**config.mk**
```make
export PLATFORM = asap7
export DESIGN_NAME = i2c_target_regs
export DESIGN_NICKNAME = d
export VERILOG_FILES = /design/src/rtl/i2c_target_regs.sv
export SDC_FILE = /design/constraint.sdc
export NUM_CORES = 1
export LEC_CHECK = 0
export ABC_CLOCK_PERIOD_IN_PS = 335
export BUFFER_PORTS_ARGS = -buffer_cell BUFx2_ASAP7_75t_R
export CORE_UTILIZATION = 50
export CORNER = BC
export CTS_CLUSTER_SIZE = 30
export DETAILED_ROUTE_END_ITERATION = 6
export PLACE_DENSITY_LB_ADDON = 0.15
export REMOVE_ABC_BUFFERS = 1
export SYNTH_ARGS = -nofsm -noshare
export SYNTH_HDL_FRONTEND = slang
export SYNTH_SLANG_ARGS = --single-unit
```
**constraint.sdc**
```tcl
# times in ps, capacitances in fF
create_clock -name clk -period 335 [get_ports clk]
set_input_delay 67 -clock clk [delete_from_list [all_inputs] [get_ports clk]]
set_output_delay 67 -clock clk [all_outputs]
set_load 1 [all_outputs]
```
**src/rtl/i2c_target_regs.sv**
```systemverilog
// i2c_target_regs: I2C target with a byte register file; define I2C_TARGET_GLITCH_FILTER_EN for 3-sample majority filtering of SCL/SDA.
module i2c_target_regs #(
    parameter logic [6:0] DEV_ADDR = 7'h50,
    parameter int NUM_REGS = 16,
    localparam int PW = $clog2(NUM_REGS)
) (
    input  logic          clk,
    input  logic          reset_n,
    input  logic          scl_in,
    input  logic          sda_in,
    output logic          scl_oe,
    output logic          sda_oe,
    output logic          wr_strobe,
    output logic [PW-1:0] wr_addr,
    output logic [7:0]    wr_data,
    output logic          busy
);
    typedef enum logic [3:0] {
        IDLE, ADDR, ADDR_ACK, PTR, PTR_ACK, WDATA, WDATA_ACK, RDATA, RDATA_ACK, WAIT_STOP
    } state_t;

    state_t        r_state, w_state_nxt;
    logic [1:0]    r_scl_s, r_sda_s;
    logic          r_scl_d, r_sda_d;
    logic          w_scl, w_sda;
    logic          w_scl_rise, w_scl_fall, w_start, w_stop, w_rx_done;
    logic          r_sda_oe, w_oe_nxt;
    logic          w_clr_cnt, w_ld_ptr, w_wr, w_inc_ptr, w_ld_tx;
    logic [3:0]    r_cnt;
    logic [7:0]    r_sh, r_tx, r_wr_data, w_rd_byte;
    logic [PW-1:0] r_ptr, r_wr_addr;
    logic          r_ack, r_wr_strobe;
    logic [2:0]    w_bit_idx;
    logic [7:0]    r_regs [NUM_REGS];

    // two-flop synchronisers, idle-high after reset
    always_ff @(posedge clk) begin
        if (!reset_n) begin
            r_scl_s <= 2'b11;
            r_sda_s <= 2'b11;
        end else begin
            r_scl_s <= {r_scl_s[0], scl_in};
            r_sda_s <= {r_sda_s[0], sda_in};
        end
    end

`ifdef I2C_TARGET_GLITCH_FILTER_EN
    logic [1:0] r_scl_h, r_sda_h;
    logic       r_scl_m, r_sda_m;
    // majority of the current and two previous samples; single-cycle pulses never win
    always_ff @(posedge clk) begin
        if (!reset_n) begin
            r_scl_h <= 2'b11;
            r_sda_h <= 2'b11;
            r_scl_m <= 1'b1;
            r_sda_m <= 1'b1;
        end else begin
            r_scl_h <= {r_scl_h[0], r_scl_s[1]};
            r_sda_h <= {r_sda_h[0], r_sda_s[1]};
            r_scl_m <= (r_scl_s[1] & r_scl_h[0]) | (r_scl_s[1] & r_scl_h[1]) | (r_scl_h[0] & r_scl_h[1]);
            r_sda_m <= (r_sda_s[1] & r_sda_h[0]) | (r_sda_s[1] & r_sda_h[1]) | (r_sda_h[0] & r_sda_h[1]);
        end
    end
    assign w_scl = r_scl_m;
    assign w_sda = r_sda_m;
`else
    assign w_scl = r_scl_s[1];
    assign w_sda = r_sda_s[1];
`endif

    // previous line levels for edge and START/STOP detection
    always_ff @(posedge clk) begin
        if (!reset_n) begin
            r_scl_d <= 1'b1;
            r_sda_d <= 1'b1;
        end else begin
            r_scl_d <= w_scl;
            r_sda_d <= w_sda;
        end
    end

    assign w_scl_rise = w_scl & ~r_scl_d;
    assign w_scl_fall = ~w_scl & r_scl_d;
    assign w_start    = w_scl & r_scl_d & r_sda_d & ~w_sda;
    assign w_stop     = w_scl & r_scl_d & ~r_sda_d & w_sda;
    assign w_rx_done  = w_scl_fall & (r_cnt == 4'd8);
    assign w_rd_byte  = r_regs[r_ptr];
    assign w_bit_idx  = 3'd7 - r_cnt[2:0];

    // state and SDA driver registers
    always_ff @(posedge clk) begin
        if (!reset_n) begin
            r_state  <= IDLE;
            r_sda_oe <= 1'b0;
        end else begin
            r_state  <= w_state_nxt;
            r_sda_oe <= w_oe_nxt;
        end
    end

    // next state, SDA drive and datapath controls; byte boundaries act on SCL falls
    always_comb begin
        w_state_nxt = r_state;
        w_oe_nxt    = r_sda_oe;
        w_clr_cnt   = 1'b0;
        w_ld_ptr    = 1'b0;
        w_wr        = 1'b0;
        w_inc_ptr   = 1'b0;
        w_ld_tx     = 1'b0;
        if (w_stop) begin
            w_state_nxt = IDLE;
            w_oe_nxt    = 1'b0;
        end else if (w_start) begin
            w_state_nxt = ADDR;
            w_oe_nxt    = 1'b0;
            w_clr_cnt   = 1'b1;
        end else begin
            case (r_state)
                ADDR: if (w_rx_done) begin
                    w_state_nxt = (r_sh[7:1] == DEV_ADDR) ? ADDR_ACK : WAIT_STOP;
                    w_oe_nxt    = (r_sh[7:1] == DEV_ADDR);
                end
                ADDR_ACK: if (w_scl_fall) begin
                    w_clr_cnt   = 1'b1;
                    w_ld_tx     = r_sh[0];
                    w_state_nxt = r_sh[0] ? RDATA : PTR;
                    w_oe_nxt    = r_sh[0] & ~w_rd_byte[7];
                end
                PTR: if (w_rx_done) begin
                    w_ld_ptr    = 1'b1;
                    w_state_nxt = PTR_ACK;
                    w_oe_nxt    = 1'b1;
                end
                WDATA: if (w_rx_done) begin
                    w_wr        = 1'b1;
                    w_state_nxt = WDATA_ACK;
                    w_oe_nxt    = 1'b1;
                end
                PTR_ACK, WDATA_ACK: if (w_scl_fall) begin
                    w_clr_cnt   = 1'b1;
                    w_state_nxt = WDATA;
                    w_oe_nxt    = 1'b0;
                end
                RDATA: if (w_scl_fall) begin
                    w_inc_ptr   = (r_cnt == 4'd8);
                    w_state_nxt = (r_cnt == 4'd8) ? RDATA_ACK : RDATA;
                    w_oe_nxt    = (r_cnt == 4'd8) ? 1'b0 : ~r_tx[w_bit_idx];
                end
                RDATA_ACK: if (w_scl_fall) begin
                    w_clr_cnt   = r_ack;
                    w_ld_tx     = r_ack;
                    w_state_nxt = r_ack ? RDATA : WAIT_STOP;
                    w_oe_nxt    = r_ack & ~w_rd_byte[7];
                end
                default: ;
            endcase
        end
    end

    // bit counter, shifter, pointer, register file and write reporting
    always_ff @(posedge clk) begin
        if (!reset_n) begin
            r_cnt       <= '0;
            r_sh        <= '0;
            r_tx        <= '0;
            r_ack       <= 1'b0;
            r_ptr       <= '0;
            r_wr_strobe <= 1'b0;
            r_wr_addr   <= '0;
            r_wr_data   <= '0;
            for (int i = 0; i < NUM_REGS; i++) r_regs[i] <= '0;
        end else begin
            r_wr_strobe <= w_wr;
            if (w_clr_cnt)
                r_cnt <= '0;
            else if (w_scl_rise && (r_state inside {ADDR, PTR, WDATA, RDATA}))
                r_cnt <= r_cnt + 4'd1;
            if (w_scl_rise && (r_state inside {ADDR, PTR, WDATA}))
                r_sh <= {r_sh[6:0], w_sda};
            if (w_scl_rise && r_state == RDATA_ACK)
                r_ack <= ~w_sda;
            if (w_ld_ptr)
                r_ptr <= r_sh[PW-1:0];
            else if (w_wr || w_inc_ptr)
                r_ptr <= r_ptr + 1'b1;
            if (w_wr) begin
                r_regs[r_ptr] <= r_sh;
                r_wr_addr     <= r_ptr;
                r_wr_data     <= r_sh;
            end
            if (w_ld_tx)
                r_tx <= w_rd_byte;
        end
    end

    assign scl_oe    = 1'b0;
    assign sda_oe    = r_sda_oe;
    assign wr_strobe = r_wr_strobe;
    assign wr_addr   = r_wr_addr;
    assign wr_data   = r_wr_data;
    assign busy      = r_state inside {ADDR_ACK, PTR, PTR_ACK, WDATA, WDATA_ACK, RDATA, RDATA_ACK};
endmodule

```
**asap7_excerpts/config.mk**
```make
# From asap7/config.mk (excerpt)
# A value set with ?= is a default, which the design's own settings replace.
export DONT_USE_CELLS          = *x1p*_ASAP7* *xp*_ASAP7*
export DONT_USE_CELLS          += SDF* ICG*
export IO_PLACER_H             ?= M4
export IO_PLACER_V             ?= M5
export PLACE_DENSITY ?= 0.60
export MIN_ROUTING_LAYER       ?= M2
export MIN_CLK_ROUTING_LAYER   ?= M4
export MAX_ROUTING_LAYER       ?= M7
```
**asap7_excerpts/tech.lef**
```lef
# From asap7/lef/asap7_tech_1x_201209.lef (excerpt)
LAYER M2
  TYPE ROUTING ;
  DIRECTION HORIZONTAL ;
  WIDTH 0.018 ;
  PITCH 0.045 0.036 ;
END M2
LAYER M3
  TYPE ROUTING ;
  DIRECTION VERTICAL ;
  PITCH 0.036 ;
  WIDTH 0.018 ;
END M3
LAYER M4
  TYPE ROUTING ;
  DIRECTION HORIZONTAL ;
  PITCH 0.048 ;
  WIDTH 0.024 ;
END M4
LAYER M5
  TYPE ROUTING ;
  DIRECTION VERTICAL ;
  PITCH 0.048 ;
  WIDTH 0.024 ;
END M5
LAYER M6
  TYPE ROUTING ;
  DIRECTION HORIZONTAL ;
  PITCH 0.064 ;
  WIDTH 0.032 ;
END M6
LAYER M7
  TYPE ROUTING ;
  DIRECTION VERTICAL ;
  PITCH 0.064 ;
  WIDTH 0.032 ;
  TYPE ROUTING ;
  DIRECTION VERTICAL ;
END M7
# From asap7/lef/asap7sc7p5t_28_R_1x_220121a.lef (excerpt)
SITE asap7sc7p5t
  CLASS CORE ;
  SIZE 0.054 BY 0.270 ;
END asap7sc7p5t
```
**asap7_excerpts/setRC.tcl**
```tcl
# From asap7/setRC.tcl (excerpt)
# kohm/um and fF/um, for estimates until the routed wires are extracted.
set_layer_rc -layer M2 -resistance 4.62311E-02 -capacitance 1.84542E-01
set_layer_rc -layer M3 -resistance 3.63251E-02 -capacitance 1.53955E-01
set_layer_rc -layer M4 -resistance 2.03083E-02 -capacitance 1.89434E-01
set_layer_rc -layer M5 -resistance 1.93005E-02 -capacitance 1.71593E-01
set_layer_rc -layer M6 -resistance 1.18619E-02 -capacitance 1.76146E-01
set_layer_rc -layer M7 -resistance 1.25311E-02 -capacitance 1.47030E-01
set_wire_rc -signal -resistance 3.23151E-02 -capacitance 1.73323E-01
set_wire_rc -clock -resistance 5.13971E-02 -capacitance 1.44549E-01
```
**asap7_excerpts/cells.lib**
```liberty
/* An excerpt, not the whole library; the values are those that the flow read. It holds, for a
   selection of cell families, the type with the most total area after synthesis of the first run.
   Some cells of the worst setup path after layout of the first run are included. Some of that
   path's arcs have their delay table, with only the index points near the path's slews and loads.
   The other tables are samples, cut to their first index points. Units and nominal conditions, the
   same in each file, are given once. Everything else is left out. */
/* asap7/lib/NLDM/asap7sc7p5t_INVBUF_RVT_FF_nldm_220122.lib.gz */
library (asap7sc7p5t_INVBUF_RVT_FF_nldm_211120) {
  delay_model : table_lookup;
  capacitive_load_unit (1,ff);
  leakage_power_unit : "1pW";
  time_unit : "1ps";
  voltage_unit : "1V";
  nom_temperature : 0;
  nom_voltage : 0.77;
  operating_conditions (PVT_0P77V_0C) {
    process : 1;
    temperature : 0;
    voltage : 0.77;
  }
  lu_table_template (delay_template_7x7_x1) {
    variable_1 : input_net_transition;
    variable_2 : total_output_net_capacitance;
  }
  cell (BUFx2_ASAP7_75t_R) {
    area : 0.0729;
    pin (Y) {
      direction : output;
      function : "A";
      timing () {
        related_pin : "A";
        timing_sense : positive_unate;
        timing_type : combinational;
        cell_fall (delay_template_7x7_x1) {
          index_1 ("10, 20");
          index_2 ("1.44, 2.88");
          values ( \
            "15.033, 17.2451", \
            "18.1586, 20.3794" \
          );
        }
      }
    }
    pin (A) {
      direction : input;
      capacitance : 0.577042;
    }
  }
}
/* asap7/lib/NLDM/asap7sc7p5t_OA_RVT_FF_nldm_211120.lib.gz */
library (asap7sc7p5t_OA_RVT_FF_nldm_211120) {
  cell (OAI21x1_ASAP7_75t_R) {
    area : 0.11664;
    leakage_power () {
      value : 91.5746;
    }
    pin (Y) {
      direction : output;
      function : "(!A1 * !A2) + (!B)";
    }
    pin (A1) {
      direction : input;
      capacitance : 1.23921;
    }
    pin (A2) {
      direction : input;
      capacitance : 1.07892;
    }
    pin (B) {
      direction : input;
      capacitance : 1.37889;
    }
  }
}
/* asap7/lib/NLDM/asap7sc7p5t_SIMPLE_RVT_FF_nldm_211120.lib.gz */
library (asap7sc7p5t_SIMPLE_RVT_FF_nldm_250407) {
  lu_table_template (delay_template_7x7) {
    variable_1 : input_net_transition;
    variable_2 : total_output_net_capacitance;
  }
  power_lut_template (power_template_7x7) {
    variable_1 : input_transition_time;
    variable_2 : total_output_net_capacitance;
  }
  cell (NAND2x1_ASAP7_75t_R) {
    area : 0.08748;
    cell_leakage_power : 73.0228;
    leakage_power () {
      value : 73.0228;
    }
    pin (Y) {
      direction : output;
      function : "(!A) + (!B)";
      timing () {
        related_pin : "A";
        timing_sense : negative_unate;
        timing_type : combinational;
        cell_rise (delay_template_7x7) {
          index_1 ("20, 40, 80, 160");
          index_2 ("2.88, 5.76");
          values ( \
            "18.764, 26.4519", \
            "24.8797, 33.49", \
            "33.6571, 44.9163", \
            "46.4897, 61.2265" \
          );
        }
      }
      timing () {
        related_pin : "B";
        timing_sense : negative_unate;
        timing_type : combinational;
        cell_fall (delay_template_7x7) {
          index_1 ("10, 20, 40");
          index_2 ("0.72, 1.44");
          values ( \
            "6.2146, 8.04685", \
            "7.52647, 9.95867", \
            "9.01385, 12.2779" \
          );
        }
      }
    }
    pin (A) {
      direction : input;
      capacitance : 1.07898;
    }
    pin (B) {
      direction : input;
      capacitance : 1.08055;
    }
  }
  cell (OR3x1_ASAP7_75t_R) {
    area : 0.08748;
    cell_leakage_power : 72.8067;
    leakage_power () {
      value : 72.8067;
    }
    pin (Y) {
      direction : output;
      function : "(A) + (B) + (C)";
      timing () {
        related_pin : "C";
        timing_sense : positive_unate;
        timing_type : combinational;
        cell_rise (delay_template_7x7) {
          index_1 ("40, 80");
          index_2 ("1.44, 2.88, 5.76, 11.52");
          values ( \
            "19.9272, 23.8788, 31.6035, 46.7855", \
            "23.808, 27.7813, 35.4523, 50.6587" \
          );
        }
      }
      internal_power () {
        related_pin : "C";
        rise_power (power_template_7x7) {
          index_1 ("5, 10, 20");
          index_2 ("0.72, 1.44, 2.88");
          values ( \
            "0.327337, 0.338049, 0.346841", \
            "0.319188, 0.327706, 0.337795", \
            "0.311544, 0.319161, 0.328549" \
          );
        }
      }
    }
    pin (A) {
      direction : input;
      capacitance : 0.653695;
    }
    pin (B) {
      direction : input;
      capacitance : 0.613187;
    }
    pin (C) {
      direction : input;
      capacitance : 0.646268;
    }
  }
}
/* asap7/lib/NLDM/asap7sc7p5t_SEQ_RVT_FF_nldm_220123.lib */
library (asap7sc7p5t_SEQ_RVT_FF_nldm_220123) {
  lu_table_template (delay_template_7x7) {
    variable_1 : input_net_transition;
    variable_2 : total_output_net_capacitance;
  }
  power_lut_template (passive_power_template_7x1) {
    variable_1 : input_transition_time;
  }
  cell (DFFHQNx1_ASAP7_75t_R) {
    area : 0.2916;
    leakage_power () {
      value : 150.698;
    }
    pin (QN) {
      direction : output;
      function : "IQN";
      timing () {
        related_pin : "CLK";
        timing_sense : non_unate;
        timing_type : rising_edge;
        cell_fall (delay_template_7x7) {
          index_1 ("10, 20");
          index_2 ("5.76, 11.52");
          values ( \
            "51.954, 66.7169", \
            "54.6668, 69.46" \
          );
        }
      }
    }
    pin (CLK) {
      direction : input;
      capacitance : 0.52201;
      internal_power () {
        when : "(!D * !QN)";
        fall_power (passive_power_template_7x1) {
          index_1 ("5, 10");
          values ( \
            "0.729938, 0.724046" \
          );
        }
      }
    }
    pin (D) {
      direction : input;
      capacitance : 0.62135;
    }
    ff (IQN,IQNN) {
      clocked_on : "CLK";
      next_state : "!D";
    }
  }
}
```
[Use of the excerpt's cells after synthesis of the first run]
Instances and area
  DFFHQNx1: count 181, area of all instances 52.780 um2
  OR3x1: count 188, area of all instances 16.446 um2
  OAI21x1: count 131, area of all instances 15.280 um2
  NAND2x1: count 106, area of all instances 9.273 um2
  BUFx2: count 77, area of all instances 5.613 um2
  other types (28): count 347, area of all instances 31.464 um2
  total: count 1030, area of all instances 130.856 um2

[Slew, load and delay along the final worst setup path of the first run]
Loads are pin plus wire capacitance. Wire resistance can move a delay away from a plain table lookup.
Launch
  kind: register to output
  clock arrival at the launching flip-flop: 62.6 ps
Arc by arc
  DFFHQNx1: pins CLK to QN, transitions rise to fall, wire delay to the input 0.0 ps, input slew 13.8 ps, fanout 12, load 11.51 fF, cell delay 65.5 ps
  NAND2x1: pins A to Y, transitions fall to rise, wire delay to the input 2.2 ps, input slew 70.3 ps, fanout 5, load 4.69 fF, cell delay 37.9 ps
  OR3x1: pins C to Y, transitions rise to rise, wire delay to the input 0.6 ps, input slew 47.1 ps, fanout 6, load 5.10 fF, cell delay 30.4 ps
  NAND2x1: pins B to Y, transitions rise to fall, wire delay to the input 0.2 ps, input slew 33.8 ps, fanout 1, load 0.72 fF, cell delay 8.5 ps
  BUFx2: pins A to Y, transitions fall to fall, wire delay to the input 0.1 ps, input slew 11.2 ps, fanout 1, load 1.14 fF, cell delay 14.9 ps
End of the path
  arrival: 223.0 ps
  required time: 268.0 ps
  slack: 45.0 ps

==> results of run 1 <==
cell families (layout without fill, tap and decap cells):
logic type,count (synthesis),after routing
compound gates,251,251
xor+xnor,2,2
buf+inv,189,185
flops,181,181
other cells,1,1
simple gates,406,406
final timing paths:
path	end	slack, ps	depth (start not counted)
worst max-delay path	busy	45	4
worst min-delay path	r_sda_s[0]	17	2
worst max register to register	r_regs[15][0]	47	6
worst min register to register	r_sda_s[1]	31	1
state kept, by name (all words and copies together), names as in the netlist, 4 cells and up, named ones only:
name	flops
r_regs	128
r_ptr	4
wr_data	8
r_cnt	4
wr_addr	4
r_sh	8
r_state	4
r_tx	8
Yosys cell counts, drive strengths merged, types with 3 or more instances:
| master | instances |
|---|---|
| AND2 | 9 |
| OAI21 | 131 |
| OA21 | 5 |
| AO21 | 11 |
| OR3 | 188 |
| AND5 | 10 |
| OA211 | 94 |
| OR2 | 16 |
| NAND2 | 114 |
| OR4 | 8 |
| AO32 | 3 |
| AND4 | 15 |
| DFFHQN | 181 |
| BUF | 79 |
| NOR2 | 8 |
| AND3 | 35 |
| INV | 110 |
layer usage:
layer	track usage (%)	vias up	wire, µm	part of all wire, %
M7	0	-	0	0
M6	0	0	0	0
M5	1.33	0	31	1.1
M4	2.14	36	201	7.2
M3	21.1	434	1390	50
M2	25.0	5063	1160	42
M1	-	3538	-	-
stage by stage:
step | worst slack, ps | power [W] | util [%] | std cells
3_3_place_gp | 59.8 | 0.000875 | 51.4 | 1112
3_5_place_dp | 61.0 | 0.000875 | 51.4 | 1112
4_1_cts | 47.0 | 0.00158 | 53.9 | 1144
2_1_floorplan | -100 | 0.000862 | - | 951
5_1_grt | 38.6 | 0.00160 | 53.9 | 1144
6_report | 45.0 | 0.00158 | 53.9 | 1144
power by group through the flow:
stage | Clock [W] | Sequential, W | Combinational (W)
4_1_cts | 0.000732 | 0.000817 | 0.0000306
2_1_floorplan | 0 | 0.000846 | 0.0000152
3_5_place_dp | 0 | 0.000844 | 0.0000306
3_3_place_gp | 0 | 0.000844 | 0.0000306
5_1_grt | 0.000756 | 0.000815 | 0.0000321
6_report | 0.000730 | 0.000816 | 0.0000307
area by class of cell:
class,count,share of cell area [%]
repair buffers,43,2.74
inverters,110,3.49
clock buffers,20,2.97
clock inverters,12,1.55
flip-flops and latches,181,38.1
well taps,118,2.48
tie cells,1,0.0316
multi-input cells,659,48.6
==> impl_metrics.tcl, run 1 <==
set metrics [dict create \
    core-area_um2 257 \
    cp-startpoint "r_state[1]" \
    routabilityCongestion 0.547 \
    layout.nets 1017 \
    reg2reg_from "r_cnt[1]" \
    p_leak_nw 90.2 \
    cts_resized 0 \
    status "completed" \
    clkTransAtPathRegs_ps 15 \
    die_h_um 18.2 \
    synth-compound-area-share_pct 22.3 \
    crit_fanout 12 \
    cp_cell_sequence "NAND2x1, OR3x1, NAND2x1, BUFx2" \
    vias_per_cell 7.93 \
    cts.sinks 181 \
    synthArstFlopShare_pct 0 \
    clock-skew-final_ps 4.91 \
    p_switching_w 0.000378 \
    min_period_ps 290 \
    synth_area_leaders "DFFHQNx1, OR3x1, OAI21x1" \
    grt_max_degree 61 \
    hpwl_um 1810 \
    grt_pass1_wl_um 4240 \
    tightest_slew_ps 134 \
    synth_top_area_share_pct 40.3 \
    slew_viol_final 0 \
    final_cell_mix "OR3x1, DFFHQNx1, OAI21x1, INVx1, NAND2x1" \
    syn_to_final_growth_pct 5.86 \
    maxCapViolCount 0 \
    timing.hold.ws_ps 16.7 \
    cp-end-kind "primary output" \
    finalSetupViolCount 0 \
    clock_path_buffers 2 \
    wl_um 2780 \
    num_antenna_cells 0 \
    layout_commonest_cell "OR3x1" \
    synth_area_um2 131 \
    power_density_nw_per_um2 11400 \
    firstDrtPassIters 6 \
    clock.fmax_mhz 3450 \
    post_drt_wl_per_cell_um 2.43 \
    relSlewSlack_pct 58.2 \
    rows 59 \
    final_design_area_no_fill_um2 139 \
    drive_above_1_share_pct 21.8 \
    min_path_type "input pin to flop" \
    finalHoldViolations 0 \
    p_seq_share_pct 51.8 \
    fill_cells 1369 \
    critPathMaxStageDelay_ps 66 \
    synth_cell_types 33 \
    synth_top_cell_by_area "DFFHQNx1" \
    syn_inst 1030 \
    seq_area_frac_synth_pct 40.3 \
    multi_input_area_um2 67.4 \
    regArea_um2 52.8 \
    timing.final.crit_share_pct 86.6 \
    critPathRequiredTime_ps 268 \
    crit_slowest_cell "DFFHQNx1" \
    drcViolationCount 0 \
    min-delay-start "sda_in" \
    cp.arrival_ps 223 \
    ir_drop_mv 4.66 \
    first_global_vias 7930 \
    critical-path-top-delay-family "simple AND/OR/NAND/NOR gates" \
    ant_nets 0 \
    cts-buffers-inserted 17 \
    critPathKind "flop to primary output" \
    rsz0062_at_grt "false" \
    die_w_um 18.2 \
    crit_buf_inv 1 \
    cts_tree "done" \
    yosys_warnings 1 \
    htreeDepth 4 \
    setup_tns_ps 0 \
    drtIter0Drc 295 \
    grt.total_usage_pct 10.2 \
    dieArea_um2 330 \
    intPower_w 0.00120 \
    ys_seq_elements 181 \
    placed_area_um2 132 \
    ios 20 \
    grt.overflow.total 0 \
    cts_root_buffer "BUFx4" \
    initial_core_util_pct 50.9 \
    synth_comb_area_leader "simple AND/OR/NAND/NOR gates" \
    p_sw_share_pct 24.0 \
    syn_avg_cell_area_um2 0.127 \
    synth-adder-area-share_pct 0 \
    cts_hold_buf 0 \
    combPwrFrac_pct 1.9 \
    vias 9071 \
    critPathLaunchType "flop" \
    synth-xor-area-share_pct 0.245 \
    synthFlopType "DFFHQNx1" \
    yosys.area_share.simple_pct 29.0 \
    postCtsSetupBuffers 0 \
    cpMostUsedCell "NAND2x1" \
    clk_latency_ps 64 \
    p_clk_share_pct 46.3 \
    numPortBuffers 18 \
]
(Power assumes the default switching activity.)
==> run 2: changes to the inputs <==
ABC_AREA = 1   (was default)
==> impl_metrics.tcl, run 2 <==
set metrics [dict create \
    status "completed" \
    synthFlopType "DFFHQNx1" \
    p_switching_w 0.000454 \
    clock.fmax_mhz 3480 \
    layout_commonest_cell "DFFHQNx1" \
    die_w_um 18.8 \
    cts_root_buffer "BUFx4" \
    synth_area_leaders "DFFHQNx1, NAND3x1, OAI21x1" \
    crit_fanout 5 \
    synth_cell_types 30 \
    dieArea_um2 353 \
    synth_top_cell_by_area "DFFHQNx1" \
    cp.arrival_ps 220 \
    yosys_warnings 1 \
    finalHoldViolations 0 \
    grt_max_degree 43 \
    cp-end-kind "primary output" \
    clock_path_buffers 2 \
    cts-buffers-inserted 17 \
    critPathLaunchType "flop" \
    rsz0062_at_grt "false" \
    top_register "r_regs" \
    synth_area_um2 141 \
    power_density_nw_per_um2 11500 \
    maxCapViolCount 0 \
    cts_tree "done" \
    p_seq_share_pct 49.0 \
    clock-skew-final_ps 5.33 \
    grt_pass1_wl_um 4530 \
    wl_um 2950 \
    p_sw_share_pct 26.7 \
    timing.final.crit_share_pct 85.7 \
    final_cells 1152 \
    htreeDepth 4 \
    ys_top_cells_by_count "DFFHQNx1, OAI21x1, NAND3x1" \
    num_antenna_cells 0 \
    wl_m2_um 1200 \
    hpwl_um 1980 \
    postCtsSetupBuffers 0 \
    initial_core_util_pct 51.1 \
    critPathKind "flop to primary output" \
    cts.sinks 181 \
    drive_above_1_share_pct 16.9 \
    grt.overflow.total 0 \
    ir_drop_mv 4.95 \
    drcViolationCount 0 \
    critPathRequiredTime_ps 268 \
    firstDrtPassIters 4 \
    clkTransAtPathRegs_ps 14 \
    grt.total_usage_pct 10.5 \
    ys_seq_elements 181 \
    rows 61 \
    clk_latency_ps 65 \
    synth_top_area_share_pct 37.5 \
    finalSetupViolCount 0 \
    relSlewSlack_pct 41.9 \
    combPwrFrac_pct 8.3 \
    reg2reg_slack_ps 61 \
    syn_to_final_growth_pct 5.30 \
    intPower_w 0.00125 \
    synthArstFlopShare_pct 0 \
    numPortBuffers 18 \
    p_leak_nw 94.4 \
    utilization_pct 53.8 \
    post_drt_wl_per_cell_um 2.56 \
    route.m3.wl_um 1530 \
    synth.most_common_cell "DFFHQNx1" \
    cts_hold_buf 0 \
    first_global_vias 8039 \
    vias 8974 \
    final_cell_mix "DFFHQNx1, OAI21x1, NAND3x1, AO21x1, INVx1" \
    syn_avg_cell_area_um2 0.136 \
    min_period_ps 287 \
    seq_area_frac_synth_pct 37.5 \
    min_path_type "input pin to flop" \
    dp.cells 1122 \
    vias_per_cell 7.79 \
    tightest_slew_ps 186 \
    ant_nets 0 \
    die_h_um 18.8 \
    wl_m4_um 179 \
    p_clk_share_pct 42.8 \
    slew_viol_final 0 \
    cts_resized 0 \
    ios 20 \
    layout.nets 1023 \
    largest_reg_flops 128 \
    syn_inst 1034 \
    drtIter0Drc 155 \
    routabilityCongestion 0.574 \
    core-area_um2 276 \
]
-- run 2: final timing paths --
path	start	end	depth (start not counted)
setup / recovery	r_state[3]	busy	6
hold / removal	scl_in	r_scl_s[0]	2
setup reg to reg	r_cnt[2]	r_regs[1][5]	9
hold reg to reg	r_scl_s[0]	r_scl_s[1]	1
-- run 2: routing by layer --
| layer | vias to the layer above | part of all wire, % | track usage (%) |
|---|---|---|---|
| M1 | 3467 | - | - |
| M2 | 5144 | 41 | 25.0 |
| M3 | 323 | 52 | 22.3 |
| M4 | 40 | 6.1 | 1.97 |
| M5 | 0 | 1.2 | 1.83 |
| M6 | 0 | 0 | 0 |
| M7 | - | 0 | 0 |
-- run 2: layout make-up --
cell class,count,area [µm²]
fill,1464,127
tap,122,3.56
tie,1,0.0437
multi-input combinational,688,78.3
clock inverter,10,1.66
timing repair buffer,44,3.82
clock buffer,20,4.27
inverter,86,3.81
sequential,181,52.8
-- run 2: power by group through the flow --
stage / Sequential [W] / Combinational (W) / Clock, W
3_3_place_gp: 0.000862 / 0.000141 / 0
4_1_cts: 0.000835 / 0.000141 / 0.000733
2_1_floorplan: 0.000861 / 0.000115 / 0
5_1_grt: 0.000834 / 0.000147 / 0.000756
3_5_place_dp: 0.000862 / 0.000141 / 0
6_report: 0.000834 / 0.000141 / 0.000729
-- run 2: cell families after synthesis --
logic type	count (synthesis)	synth area share, %
xor+xnor	5	0.570
simple gates	295	25.3
other cells	1	0.0311
compound gates	388	29.7
buf+inv	164	6.87
flops	181	37.5
-- run 2: worst max-delay path: stages (launching register included) --
cell and delay (ps):
DFFHQNx1 51, INVx1 24, NAND2x1 15, NOR2x1 22, NOR2x1 21, INVx1 8
BUFx2 15
-- run 2: stage by stage --
stage               setup TNS [ps]  power (W)  worst slack (ps)  cell area [µm²]  hold slack, ps
floorplan                     -935   0.000976              -106              135            30.2
global placement                 0    0.00100              63.8              142            30.5
detailed placement               0    0.00100              60.6              142            30.8
CTS                              0    0.00171              45.6              148            14.2
global route                     0    0.00174              37.7              148            12.6
finish                           0    0.00170              48.0              148            16.8
==> run 3: changes to the inputs <==
CTS_BUF_LIST = BUFx4_ASAP7_75t_R BUFx8_ASAP7_75t_R   (was default)
==> impl_metrics.tcl, run 3 (synthesized netlist as in run 2, its figures left out) <==
set metrics [dict create \
    relSlewSlack_pct 41.6 \
    cts.sinks 181 \
    clock.fmax_mhz 3510 \
    core-area_um2 276 \
    firstDrtPassIters 6 \
    grt_max_degree 43 \
    grtUsagem3_pct 22.2 \
    p_total_w 0.00156 \
    routabilityCongestion 0.574 \
    clkTransAtPathRegs_ps 17 \
    finalSetupViolCount 0 \
    timing.final.crit_share_pct 85.1 \
    layout_commonest_cell "DFFHQNx1" \
    maxCapViolCount 0 \
    cp-end-kind "primary output" \
    cp.arrival_ps 218 \
    grt.total_usage_pct 10.5 \
    utilization_pct 53.3 \
    clk_latency_ps 62 \
    die_h_um 18.8 \
    num_antenna_cells 0 \
    setup_ws_ps 50.0 \
    critPathLaunchType "flop" \
    status "completed" \
    initial_core_util_pct 51.1 \
    final_cell_mix "DFFHQNx1, OAI21x1, NAND3x1, AO21x1, INVx1" \
    tightest_slew_ps 187 \
    grt_pass1_wl_um 4520 \
    rows 61 \
    grt.overflow.total 0 \
    crit_fanout 5 \
    clock-skew-final_ps 5.77 \
    htreeDepth 4 \
    cts_tree "done" \
    drive_above_1_share_pct 16.9 \
    first_global_vias 8023 \
    clock_path_buffers 2 \
    dieArea_um2 353 \
    vias_per_cell 7.73 \
    hpwl_um 1980 \
    cts_hold_buf 0 \
    power_density_nw_per_um2 10600 \
    finalHoldViolations 0 \
    top_register "r_regs" \
    ios 20 \
    drcViolationCount 0 \
    p_leak_nw 92.9 \
    cts_root_buffer "BUFx4" \
    drtIter0Drc 184 \
    syn_to_final_growth_pct 4.48 \
    slew_viol_final 0 \
    layout.nets 1023 \
    grt_use_m4_pct 1.82 \
    min_period_ps 285 \
    ant_nets 0 \
    min_path_type "input pin to flop" \
    post_drt_wl_per_cell_um 2.55 \
    largest_reg_flops 128 \
    numPortBuffers 18 \
    cts-buffers-inserted 17 \
    grt_busiest_layer "M2" \
    critPathKind "flop to primary output" \
    critPathRequiredTime_ps 268 \
    vias 8902 \
    placed_area_um2 142 \
    wl_um 2930 \
    m2_usage_pct 25.1 \
    die_w_um 18.8 \
    cts_resized 0 \
    postCtsSetupBuffers 0 \
    preCtsSetupSlack_ps 60.6 \
    rsz0062_at_grt "false" \
    final_design_area_no_fill_um2 147 \
    ir_drop_mv 4.44 \
]
run 3: changes by cell type in the layout (fill, tap and decap cells not counted), sizes merged:
cell / change
BUF: -3
INV: +3
run 3: where the power goes:
part | switching, W | internal [W]
logic | 0.000100 | 0.0000404
clock network | 0.000333 | 0.000252
registers | 0.0000106 | 0.000822
total | 0.000444 | 0.00111
run 3: worst paths after layout:
| kind | startpoint | to | slack, ps | cells after the start |
|---|---|---|---|---|
| hold reg to reg | r_scl_s[0] | r_scl_s[1] | 29 | 1 |
| setup / recovery | r_state[3] | busy | 50 | 6 |
| setup reg to reg | r_state[3] | r_regs[1][5] | 60 | 8 |
| hold / removal | scl_in | r_scl_s[0] | 19 | 2 |
run 3: layout make-up:
cell class	count	area [µm²]
Multi-Input combinational cell	688	78.3
Clock inverter	13	1.87
Sequential cell	181	52.8
Tie cell	1	0.0437
Clock buffer	17	2.90
Fill cell	1474	129
Inverter	86	3.81
Tap cell	122	3.56
Timing Repair Buffer	44	3.82
run 3: stage by stage:
step | TNS, ps | hold WS [ps] | cells
after floorplan | -935 | 30.2 | 956
after global placement | 0 | 30.5 | 1122
after detailed placement | 0 | 30.8 | 1122
after CTS | 0 | 17.2 | 1152
after global routing | 0 | 14.6 | 1152
final | 0 | 18.5 | 1152
run 3: critical path, cell delays in order (launching register included):
cell and delay [ps]:
DFFHQNx1 52, INVx1 24, NAND2x1 15, NOR2x1 22, NOR2x1 21, INVx1 8
BUFx2 15
run 3: per-layer routing:
metal  vias up  wire [µm]
M5           0         38
M3         295       1520
M1        3467          -
M2        5100       1200
M6           0          0
M4          40        180
M7           -          0
